<file path="src/rtl/addsub_pkg.sv">
// Shared encodings for the chunked add/subtract unit.
// Operation select and FSM state enums.
package addsub_pkg;

  typedef enum logic [1:0] {
    OP_ADD = 2'b00,
    OP_SUB = 2'b01,
    OP_ADC = 2'b10,
    OP_SBC = 2'b11
  } op_e;

  typedef enum logic [1:0] {
    S_IDLE = 2'b00,
    S_RUN  = 2'b01,
    S_DONE = 2'b10
  } state_e;

endpackage

</file>
<file path="src/rtl/chunk_adder.sv">
// CHUNK-bit ripple-carry adder slice.
// Also exposes the carry into its top bit for overflow detection.
module chunk_adder #(
  parameter int CHUNK = 16
) (
  input  logic [CHUNK-1:0] a,
  input  logic [CHUNK-1:0] b,
  input  logic             cin,
  output logic [CHUNK-1:0] sum,
  output logic             cout,
  output logic             c_msb_in
);

  logic [CHUNK:0] c;

  assign c[0] = cin;

  for (genvar i = 0; i < CHUNK; i++) begin : g_fa
    assign sum[i]   = a[i] ^ b[i] ^ c[i];
    assign c[i+1]   = (a[i] & b[i])
                    | (c[i] & (a[i] ^ b[i]));
  end

  assign cout     = c[CHUNK];
  assign c_msb_in = c[CHUNK-1];

endmodule

</file>
<file path="src/rtl/chunked_addsub.sv">
// Multi-cycle add/sub: one chunk_adder reused across
// WIDTH/CHUNK cycles, with ADC/SBC carry chaining.
module chunked_addsub
  import addsub_pkg::*;
#(
  parameter int WIDTH = 64,
  parameter int CHUNK = 16
) (
  input  logic             clk,
  input  logic             reset_n,
  input  logic             start,
  input  logic [1:0]       op,
  input  logic [WIDTH-1:0] A,
  input  logic [WIDTH-1:0] B,
  output logic             busy,
  output logic             done,
  output logic [WIDTH-1:0] result,
  output logic             overflow,
  output logic             negative,
  output logic             zero,
  output logic             carryout
);

  localparam int N  = WIDTH / CHUNK;
  localparam int IW = (N > 1) ? $clog2(N) : 1;
  localparam logic [IW-1:0] LAST = IW'(N - 1);

  if ((WIDTH % CHUNK) != 0 || CHUNK < 2) begin : g_bad
    $error("WIDTH must be a multiple of CHUNK, CHUNK >= 2");
  end

  state_e           state_q, state_d;
  logic [WIDTH-1:0] a_q, a_d;
  logic [WIDTH-1:0] b_q, b_d;
  logic             c_q, c_d;
  logic [IW-1:0]    idx_q, idx_d;
  logic [WIDTH-1:0] res_q, res_d;
  logic             ov_q, ov_d;
  logic             neg_q, neg_d;
  logic             zero_q, zero_d;
  logic             cf_q, cf_d;
  logic             cin;

  logic [CHUNK-1:0] sum;
  logic             cout;
  logic             c_msb;

  chunk_adder #(.CHUNK(CHUNK)) u_add (
    .a        (a_q[CHUNK-1:0]),
    .b        (b_q[CHUNK-1:0]),
    .cin      (c_q),
    .sum      (sum),
    .cout     (cout),
    .c_msb_in (c_msb)
  );

  always_comb begin
    cin = cf_q;
    unique case (op_e'(op))
      OP_ADD:  cin = 1'b0;
      OP_SUB:  cin = 1'b1;
      OP_ADC:  cin = cf_q;
      OP_SBC:  cin = cf_q;
      default: cin = cf_q;
    endcase
  end

  always_comb begin
    state_d = state_q;
    a_d     = a_q;
    b_d     = b_q;
    c_d     = c_q;
    idx_d   = idx_q;
    res_d   = res_q;
    ov_d    = ov_q;
    neg_d   = neg_q;
    zero_d  = zero_q;
    cf_d    = cf_q;
    unique case (state_q)
      S_IDLE: begin
        if (start) begin
          state_d = S_RUN;
          a_d     = A;
          b_d     = op[0] ? ~B : B;
          c_d     = cin;
          idx_d   = '0;
        end
      end
      S_RUN: begin
        // operands shift down so the adder always sees chunk 0
        a_d   = a_q >> CHUNK;
        b_d   = b_q >> CHUNK;
        c_d   = cout;
        idx_d = idx_q + 1'b1;
        res_d[int'(idx_q)*CHUNK +: CHUNK] = sum;
        if (idx_q == LAST) begin
          state_d = S_DONE;
          cf_d    = cout;
          ov_d    = c_msb ^ cout;
          neg_d   = res_d[WIDTH-1];
          zero_d  = ~|res_d;
        end
      end
      S_DONE:  state_d = S_IDLE;
      default: state_d = S_IDLE;
    endcase
  end

  always_ff @(posedge clk or negedge reset_n) begin
    if (!reset_n) begin
      state_q <= S_IDLE;
      a_q     <= '0;
      b_q     <= '0;
      c_q     <= 1'b0;
      idx_q   <= '0;
      res_q   <= '0;
      ov_q    <= 1'b0;
      neg_q   <= 1'b0;
      zero_q  <= 1'b0;
      cf_q    <= 1'b0;
    end else begin
      state_q <= state_d;
      a_q     <= a_d;
      b_q     <= b_d;
      c_q     <= c_d;
      idx_q   <= idx_d;
      res_q   <= res_d;
      ov_q    <= ov_d;
      neg_q   <= neg_d;
      zero_q  <= zero_d;
      cf_q    <= cf_d;
    end
  end

  assign busy     = (state_q == S_RUN);
  assign done     = (state_q == S_DONE);
  assign result   = res_q;
  assign overflow = ov_q;
  assign negative = neg_q;
  assign zero     = zero_q;
  assign carryout = cf_q;

endmodule

</file>
<file path="config.mk">
export PLATFORM = ihp-sg13g2
export DESIGN_NAME = chunked_addsub
export DESIGN_NICKNAME = d
export VERILOG_FILES = /design/src/rtl/addsub_pkg.sv /design/src/rtl/chunk_adder.sv /design/src/rtl/chunked_addsub.sv
export SDC_FILE = /design/constraint.sdc
export NUM_CORES = 1
export LEC_CHECK = 0
export ABC_CLOCK_PERIOD_IN_PS = 2270
export CAP_MARGIN = 20
export CELL_PAD_IN_SITES_DETAIL_PLACEMENT = 1
export CELL_PAD_IN_SITES_GLOBAL_PLACEMENT = 2
export CORE_UTILIZATION = 33
export DETAILED_ROUTE_END_ITERATION = 7
export DONT_BUFFER_PORTS = 1
export PLACE_DENSITY = 0.76
export SLEW_MARGIN = 10
export SYNTH_ARGS = -nofsm -noshare
export SYNTH_HDL_FRONTEND = slang
export SYNTH_SLANG_ARGS = --single-unit
</file>
<file path="constraint.sdc">
create_clock -name clk -period 2.27 [get_ports clk]
set_input_delay 0.227 -clock clk [delete_from_list [all_inputs] [get_ports clk]]
set_output_delay 0.227 -clock clk [all_outputs]
set_load 0.01 [all_outputs]
</file>
==> results of run 1 <==
## metal layers
| layer | vias to the layer above | track usage, % | wire length (um) |
|---|---|---|---|
| Metal1 | 4501 | - | - |
| Metal2 | 4045 | 17.6 | 23200 |
| Metal3 | 85 | 13.3 | 23000 |
| Metal4 | 0 | 0 | 575 |
| Metal5 | - | 0 | 0 |
## critical path: stages (launching register included)
cell	delay, ns
dfrbpq_2	0.24
nand2_2	0.09
a221oi_1	0.29
a21o_2	0.19
a21oi_2	0.10
nor3_2	0.23
buf_1	0.13
o21ai_1	0.06
a221oi_1	0.18
a22oi_1	0.10
or4_1	0.21
or4_1	0.17
a22oi_1	0.07
## final timing paths
| path | startpoint | cells after the start | endpoint |
|---|---|---|---|
| worst min register to register | a_q[38] | 2 | a_q[22] |
| worst max-delay path | a_q[6] | 12 | zero |
| max in group asynchronous | reset_n | 0 | result[14] |
| worst max register to register | a_q[6] | 12 | zero |
| worst min-delay path | reset_n | 0 | a_q[57] |
| min in group clk | A[63] | 2 | a_q[63] |
## stage by stage
| stage | area [um^2] | instances |
|---|---|---|
| detailed placement | 20100 | 1262 |
| global route | 21600 | 1306 |
| finish | 21600 | 1306 |
| CTS | 21500 | 1297 |
| floorplan | 20000 | 1249 |
| global placement | 20100 | 1262 |
## flip-flops by register name (all words and copies together), names as in the netlist
register and flops:
b_q 64, state_q 2, c_q 1, result 64
idx_q 2, negative 1, overflow 1, carryout 1
zero 1, a_q 64
## area by class of cell
cell class                      count  share of cell area, %
Clock inverter                      1                 0.0252
Timing Repair Buffer              129                   4.73
Clock buffer                       34                   6.64
Multi-Input combinational cell    829                   40.1
Sequential cell                   201                   45.7
Inverter                          112                   2.85
## kinds of logic after synthesis
family,count (synthesis)
AND/OR/NAND/NOR,340
multiplexers,55
buffers and inverters,219
flip-flops,201
AO/OA/AOI/OAI,345
XOR/XNOR,89
## placed cells by master (no fill, tap or decap), drive strengths merged, types with 15 or more instances in the layout
cell	instances
a21o	15
a21oi	132
a221oi	16
a22oi	93
and2	57
buf	162
dfrbpq	201
inv	113
mux2	55
nand2	82
nor2	104
nor3	16
o21ai	89
xnor2	72
xor2	17
## timing repair
action                                 in CTS  in global routing
resized for setup                           1                 11
setup buffers                               0                  8
setup endpoints to repair                   1                  2
endpoints found under the hold margin       0                  1
pin swaps                                   0                  8
hold buffers                                0                  1
==> flow_metrics.py, run 1 <==
metrics = {
    "worst_setup_path": {
        "cp.required_ns": 2.45,
        "endpoint_kind": "flop",
        "critPathKind": "flop to flop",
        "r2r_slack_ns": 0.08,
        "critPathLaunchType": "flop",
        "arrival_ns": 2.36,
        "crit_fanout": 7,
    },
    "floorplan": {
        "die_h_um": 281,
        "dieArea_um2": 79200,
        "die_w_um": 281,
        "start_util_pct": 33.7,
        "num_tap_cells": 0,
        "rows": 64,
        "io_pins": 203,
        "fp.coreArea_um2": 59500,
    },
    "logic_synthesis": {
        "synth_comb_area_leader": "compound AO/OA/AOI/OAI gates",
        "synth_compound_area_share_pct": 17.2,
        "yosysMostFrequentCell": "dfrbpq_1",
        "synth-seq-cells": 201,
        "synth_area_leader_cell": "dfrbpq_1",
        "synthesis.nets": 1382,
        "synth_top_area_share_pct": 49.1,
        "synth_ff_type": "dfrbpq_1",
        "synth_area_um2": 20000,
        "synth_mux_area_share_pct": 4.98,
        "synth_xor_area_share_pct": 6.45,
        "yosysSeqAreaShare_pct": 49.1,
        "synthDistinctLibCells": 34,
        "synth_area_leaders": "dfrbpq_1 (49%), a21oi_1 (5.9%), xnor2_1 (5.2%), a22oi_1 (5.0%), mux2_1 (5.0%)",
        "netlist_top_cells_count": "dfrbpq_1 (201), a21oi_1 (130), inv_1 (111)",
        "syn_area_per_cell_um2": 16.0,
        "synthSimpleGateAreaFrac_pct": 14.5,
        "synth_cells": 1249,
        "yosysWarnings": 1,
    },
    "run": {
        "cap_violations": 0,
    },
    "timing": {
        "drv_fanout": 0,
        "fin_worst_skew_ns": 0.00937,
        "fin_crit_ns": 2.19,
        "hold_violations": 0,
        "max_freq_mhz": 457,
        "maxSlewViolCount": 0,
        "worstMarginPinSlew_ns": 0.471,
        "setup_violations": 0,
        "post-route-period-util_pct": 96.3,
        "relSlewSlack_pct": 81.2,
        "layout_setup_ws_ns": 0.0836,
        "holdWs_ns": 0.0356,
        "fin_tns_setup_ns": 0,
    },
    "cells_and_area": {
        "n_fill_cell": 4123,
        "nets": 1437,
        "diodes": 0,
        "utilization_pct": 36.3,
        "area_delta_synth_final_pct": 7.72,
        "seq_area_um2": 9860,
        "drive_gt1_share_pct": 4.82,
        "multi_input_area_um2": 8660,
    },
    "global_route": {
        "grt_pass1_vias": 9347,
        "grt_usage_pct": 7.63,
        "grt_overflow_total": 0,
        "grt_pass1_wl_mm": 70.4,
        "antenna_found_initial": 0,
        "grt_max_degree": 202,
    },
    "drt": {
        "vias": 8631,
        "totalWireLength_mm": 46.8,
        "drcViolationCount": 0,
        "vias_per_cell": 6.61,
        "drt_iter0_markers": 400,
        "antenna_left": 0,
        "wl_per_cell_um": 35.8,
        "dr.pass1.iters": 4,
    },
    "placed_design": {
        "pre_cts_ws_ns": 0.0733,
        "portBuffers": 0,
        "hpwl_mm": 36.3,
        "routabilityCongestion": 0.540,
    },
    "hold_path": {
        "hold_class": "input port to async pin",
    },
    "clock_tree": {
        "cts.path.max_buffers": 3,
        "cts_tree": "built",
        "root_buffer": "buf_8",
        "clock_latency_ns": 0.31,
        "numClockSinks": 201,
        "clk_pin_slew_ns": 0.03,
        "cts_buffers": 31,
        "h-tree-depth": 2,
    },
    "run_status": {
        "outcome": "completed",
    },
}
Power of run 1 is not shown: default switching activity piles up to over one toggle a cycle in this logic, so the estimate is an artifact.
==> inputs of run 2 (changes only) <==
--- a/config.mk
+++ b/config.mk
@@ -5,11 +5,13 @@
 export SDC_FILE = /design/constraint.sdc
 export NUM_CORES = 1
 export LEC_CHECK = 0
+export ABC_AREA = 1
 export ABC_CLOCK_PERIOD_IN_PS = 2270
 export CAP_MARGIN = 20
 export CELL_PAD_IN_SITES_DETAIL_PLACEMENT = 1
 export CELL_PAD_IN_SITES_GLOBAL_PLACEMENT = 2
 export CORE_UTILIZATION = 33
+export CTS_BUF_LIST = sg13g2_buf_4
 export DETAILED_ROUTE_END_ITERATION = 7
 export DONT_BUFFER_PORTS = 1
 export PLACE_DENSITY = 0.76
==> run 2 against run 1 <==
Effect of this change:
- the flow now finishes with violations (hold timing, setup timing)
- via count grew 3.2%
- global-route usage grew 0.65 points
- clock-buffer cell count grew 15
- flip-flop and latch count is the same
- register-to-register slack lost 0.32 ns
- utilization grew 3.6 points
- clock skew grew 0.0082 ns
- non-clock buffer count grew 187
- largest cell class unchanged
==> flow_metrics.py, run 2 <==
metrics = {
    "run_status": {
        "outcome": "finished with violations",
        "violations": "hold timing, setup timing",
    },
    "drt": {
        "metal4_wirelength_um": 513,
        "drcViolationCount": 0,
        "totalWireLength_mm": 48.0,
        "drt_iter0_markers": 369,
        "wl_per_cell_um": 32.1,
        "drt-metal2-wl_mm": 25.9,
        "dr.pass1.iters": 4,
        "vias_per_cell": 5.97,
        "antenna_left": 0,
        "wl_metal3_mm": 21.5,
        "vias": 8907,
    },
    "clock_tree": {
        "clock_latency_ns": 0.38,
        "numClockSinks": 201,
        "clk_pin_slew_ns": 0.05,
        "cts_buffers": 48,
        "cts.path.max_buffers": 3,
        "cts_tree": "built",
        "root_buffer": "buf_4",
        "h-tree-depth": 3,
    },
    "timing": {
        "max_freq_mhz": 399,
        "maxSlewViolCount": 0,
        "holdWs_ns": -0.0146,
        "grt_setup_unrepaired": "true",
        "fin_crit_ns": 2.51,
        "hold_violations": 8,
        "relSlewSlack_pct": 73.2,
        "drv_fanout": 0,
        "fin_worst_skew_ns": 0.0176,
        "setup_violations": 13,
        "post-route-period-util_pct": 111,
        "layout_setup_ws_ns": -0.239,
        "worstMarginPinSlew_ns": 0.673,
    },
    "placed_design": {
        "placed_area_um2": 19800,
        "pre_cts_ws_ns": -0.285,
        "hpwl_mm": 35.2,
        "routabilityCongestion": 0.529,
        "portBuffers": 0,
    },
    "logic_synthesis": {
        "yosysSeqAreaShare_pct": 52.3,
        "synth_ff_type": "dfrbpq_1",
        "yosysWarnings": 1,
        "syn_area_per_cell_um2": 15.9,
        "yosysMostFrequentCell": "dfrbpq_1",
        "synth_area_leaders": "dfrbpq_1 (52%), o21ai_1 (8.0%), a21oi_1 (5.4%), xor2_1 (5.1%), inv_1 (4.5%)",
        "synth_area_um2": 18800,
        "synthDistinctLibCells": 27,
        "synth_area_leader_cell": "dfrbpq_1",
        "synthesis.nets": 1317,
        "synth_top_area_share_pct": 52.3,
        "synth-seq-cells": 201,
        "netlist_top_cells_count": "dfrbpq_1 (201), o21ai_1 (166), inv_1 (157)",
        "synth_cells": 1184,
    },
    "global_route": {
        "grt_pass1_wl_mm": 72.6,
        "grt_usage_pct": 8.28,
        "grt_overflow_total": 0,
        "antenna_found_initial": 0,
        "grt_pass1_vias": 9739,
        "grt_max_degree": 202,
    },
    "hold_path": {
        "hold_class": "input port to async pin",
    },
    "cells_and_area": {
        "layout_commonest_cell": "buf_1",
        "area_delta_synth_final_pct": 18.5,
        "n_fill_cell": 3922,
        "final_area_um2": 22300,
        "final_cell_mix": "buf_1 (220), dfrbpq_1 (199), o21ai_1 (166), inv_1 (163), a21oi_1 (96)",
        "drive_gt1_share_pct": 9.98,
        "utilization_pct": 40.0,
        "seq_area_um2": 9850,
        "multi_input_area_um2": 7590,
        "diodes": 0,
        "nets": 1602,
    },
    "floorplan": {
        "die_h_um": 274,
        "rows": 62,
        "dieArea_um2": 75000,
        "fp.coreArea_um2": 55800,
        "io_pins": 203,
        "die_w_um": 274,
        "num_tap_cells": 0,
        "start_util_pct": 33.7,
    },
    "run": {
        "cap_violations": 0,
    },
    "worst_setup_path": {
        "critPathLaunchType": "flop",
        "cp.required_ns": 2.53,
        "endpoint_kind": "flop",
        "critPathKind": "flop to flop",
        "arrival_ns": 2.77,
        "crit_fanout": 4,
    },
}
## run 2: cell types whose count changed after synthesis, moves of 18 or more
| cell | previous run | this run |
|---|---|---|
| nor3_1 | 14 | 48 |
| and2_1 | 57 | 1 |
| o21ai_1 | 89 | 166 |
| mux2_1 | 55 | 27 |
| a22oi_1 | 93 | 2 |
| nand2_2 | 1 | 25 |
| a21oi_1 | 130 | 112 |
| inv_1 | 111 | 157 |
| a221oi_1 | 16 | 47 |
| xor2_1 | 17 | 66 |
| nand3_1 | 12 | 31 |
| xnor2_1 | 72 | 6 |
| nor2_1 | 104 | 84 |
## run 2: worst max-delay path, cell delays in order, from the launching register on
cell	delay, ns
dfrbpq_2	0.20
nor2_2	0.04
o21ai_1	0.14
xnor2_1	0.19
nand2_1	0.09
o21ai_1	0.07
nor2b_1	0.13
nand3_1	0.10
nor3_2	0.09
nand3_1	0.11
nor2_1	0.08
nand3_1	0.08
nor2_1	0.07
nand3_1	0.08
nor2_1	0.08
nand3_1	0.10
nor2_2	0.06
nand3_1	0.07
nor2_1	0.06
nand3_1	0.08
nor2_1	0.07
nand3_1	0.08
nor2_1	0.07
nand3_1	0.08
nor2_1	0.08
nand2_1	0.06
nand2_1	0.03
## run 2: path summary, 6_finish.rpt
path | depth (start not counted) | slack, ns | start | endpoint
max in group asynchronous | 0 | 1.78 | reset_n | result[38]
min in group clk | 2 | 0.01 | op[0] | b_q[60]
worst min-delay path | 0 | -0.01 | reset_n | b_q[51]
worst min register to register | 2 | 0.31 | b_q[62] | b_q[62]
worst max register to register | 26 | -0.24 | a_q[0] | zero
worst max-delay path | 26 | -0.24 | a_q[0] | zero
## run 2: what timing repair did
item                                   in CTS  in global routing
hold buffers                               80                  2
gates resized for setup                    24                 30
endpoints found under the hold margin      80                  1
pin swaps                                   5                 10
setup buffers                               9                 14
setup endpoints to repair                  17                 23
## run 2: cells by family after synthesis
logic type,Yosys count,share of synthesized area [%]
AOI/OAI and AO/OA,340,18.0
and+or+nand+nor,304,13.3
buffers and inverters,240,8.13
DFF,201,52.3
xor gates and xnor gates,72,5.56
muxes,27,2.60
## run 2: through the flow
step	TNS, ns	instances
after floorplan	0	1184
after global placement	-0.719	1322
after detailed placement	-1.73	1322
after CTS	-1.40	1485
after global routing	-5.87	1493
final	-1.50	1493
## run 2: cell type report
cell class / instances / area share, %
clock inverter: 25 / 0.773
timing repair buffer: 316 / 13.8
clock buffer: 49 / 3.19
sequential: 201 / 44.2
multi-input combinational: 743 / 34.1
inverter: 159 / 3.97
## run 2: metal layers
layer,part of all wire [%],vias up,global-route usage [%]
Metal1,-,4707,-
Metal3,45,73,13.4
Metal2,54,4125,20.4
Metal4,1.1,2,0
Metal5,0.029,-,0
Power of run 2 is left out for the same reason.
==> inputs of run 3 (changes only) <==
--- a/config.mk
+++ b/config.mk
@@ -14,7 +14,8 @@
 export CTS_BUF_LIST = sg13g2_buf_4
 export DETAILED_ROUTE_END_ITERATION = 7
 export DONT_BUFFER_PORTS = 1
-export PLACE_DENSITY = 0.76
+export PLACE_DENSITY_LB_ADDON = 0.1
+export SETUP_SLACK_MARGIN = 0.15
 export SLEW_MARGIN = 10
 export SYNTH_ARGS = -nofsm -noshare
 export SYNTH_HDL_FRONTEND = slang
==> run 3 against run 2 <==
Effect of this change:
- the flow finishes with violations (hold timing, fanout limit, setup timing)
- die area is the same
- routed wire length shrank 0.70%
- first-iteration DRC count is 8.9% higher
- non-clock buffer count up 20
- clock-buffer cell count did not move
==> flow_metrics.py, run 3 (synthesis results as in run 2) <==
metrics = {
    "floorplan": {
        "num_tap_cells": 0,
        "dieArea_um2": 75000,
        "rows": 62,
        "die_w_um": 274,
        "fp.coreArea_um2": 55800,
        "io_pins": 203,
        "die_h_um": 274,
        "start_util_pct": 33.7,
    },
    "timing": {
        "max_freq_mhz": 396,
        "holdWs_ns": -0.0334,
        "relSlewSlack_pct": 76.3,
        "hold_violations": 23,
        "worstMarginPinSlew_ns": 0.595,
        "fin_crit_ns": 2.52,
        "maxSlewViolCount": 0,
        "drv_fanout": 1,
        "setup_violations": 15,
        "fin_worst_skew_ns": 0.0334,
        "post-route-period-util_pct": 111,
        "layout_setup_ws_ns": -0.255,
        "grt_setup_unrepaired": "true",
    },
    "run_status": {
        "violations": "hold timing, fanout limit, setup timing",
        "outcome": "finished with violations",
    },
    "clock_tree": {
        "cts_tree": "built",
        "cts_buffers": 47,
        "clk_pin_slew_ns": 0.05,
        "clock_latency_ns": 0.40,
        "root_buffer": "buf_4",
        "cts.path.max_buffers": 3,
        "numClockSinks": 201,
        "h-tree-depth": 3,
    },
    "drt": {
        "drt_iter0_markers": 402,
        "dr.pass1.iters": 4,
        "wl_per_cell_um": 31.6,
        "vias_per_cell": 5.82,
        "vias": 8784,
        "antenna_left": 0,
        "totalWireLength_mm": 47.6,
        "drcViolationCount": 0,
    },
    "cells_and_area": {
        "n_fill_cell": 3942,
        "diodes": 0,
        "drive_gt1_share_pct": 11.3,
        "fin_cells": 1510,
        "area_delta_synth_final_pct": 19.4,
        "layout_commonest_cell": "buf_1",
        "final_cell_mix": "buf_1 (226), dfrbpq_1 (199), inv_1 (169), o21ai_1 (166), a21oi_1 (94)",
        "nets": 1621,
        "final_area_um2": 22500,
    },
    "global_route": {
        "grt_max_degree": 202,
        "grt_usage_pct": 8.22,
        "grt_overflow_total": 0,
        "antenna_found_initial": 0,
        "grt_pass1_wl_mm": 71.7,
        "grt_pass1_vias": 9719,
    },
    "worst_setup_path": {
        "cp_common_cell": "nand2_2",
        "crit_path_max_incr_delay_ns": 0.20,
        "critPathSlowestCell": "dfrbpq_2",
        "endpoint_kind": "flop",
        "critPathLaunchType": "flop",
        "crit_fanout": 4,
        "arrival_ns": 2.80,
        "cp.required_ns": 2.55,
        "critPathKind": "flop to flop",
    },
    "placed_design": {
        "portBuffers": 0,
        "routabilityCongestion": 0.527,
        "placed_area_um2": 19900,
        "dpl.cell_count": 1326,
        "hpwl_mm": 35.7,
    },
    "hold_path": {
        "hold_class": "input port to async pin",
    },
    "run": {
        "cap_violations": 0,
    },
}
-- run 3: cell count changes in the layout (fill, tap and decap cells not counted), moves of 4 or more --
cell / before / now
nand2_1: 72 / 68
inv_2: 16 / 7
nand2_2: 41 / 45
nor2_1: 83 / 79
dlygate4sd3_1: 82 / 76
buf_2: 12 / 28
inv_1: 163 / 169
nor2_2: 5 / 9
buf_1: 220 / 226
-- run 3: path summary, 6_finish.rpt --
check	start	endpoint	slack (ns)	depth (start not counted)
max in group asynchronous	reset_n	a_q[40]	1.56	1
worst max-delay path	a_q[0]	zero	-0.25	37
worst min register to register	b_q[52]	b_q[52]	0.31	2
min in group clk	op[0]	b_q[62]	0.01	2
worst min-delay path	reset_n	a_q[58]	-0.03	0
worst max register to register	a_q[0]	zero	-0.25	37
-- run 3: per-stage QoR --
step                      util, %  setup WS (ns)  hold slack [ns]  TNS (ns)
after CTS                    39.7         -0.254         0.000723     -1.82
after global routing         40.3         -0.564          0.00322     -7.88
after global placement       35.6         -0.252            0.293     -1.20
final                        40.3         -0.255          -0.0334     -2.54
after floorplan                 -         0.0780            0.277         0
after detailed placement     35.6         -0.307            0.298     -1.98
-- run 3: metal layers --
layer,wire length [um],GRT usage (%),up-vias
Metal4,258,0,2
Metal1,-,-,4738
Metal3,21400,13.4,30
Metal5,2,0,-
Metal2,26000,20.1,4014
-- run 3: cell type report --
type                       instances  area (um^2)  share of cell area, %
sequential                       201         9850                   43.8
clock inverter                    22          131                  0.581
inverter                         159          894                   3.98
timing repair buffer             336         3250                   14.5
multi-input combinational        743         7630                   34.0
clock buffer                      49          711                   3.17
-- run 3: what timing repair did --
item / in CTS / in global routing
pin swaps: 7 / 10
endpoints found under the setup margin: 20 / 48
cloned: 0 / 0
hold endpoints to repair: 73 / 16
gates resized for setup: 22 / 48
hold buffers: 73 / 3
setup buffers: 21 / 16
-- run 3: critical path, delay by kind of cell, from the launching register on --
family	cells	cell delay (ns)
simple gates	33	1.85
compound gates	2	0.24
flops	1	0.20
buf+inv	2	0.13
Power of run 3 is left out for the same reason.
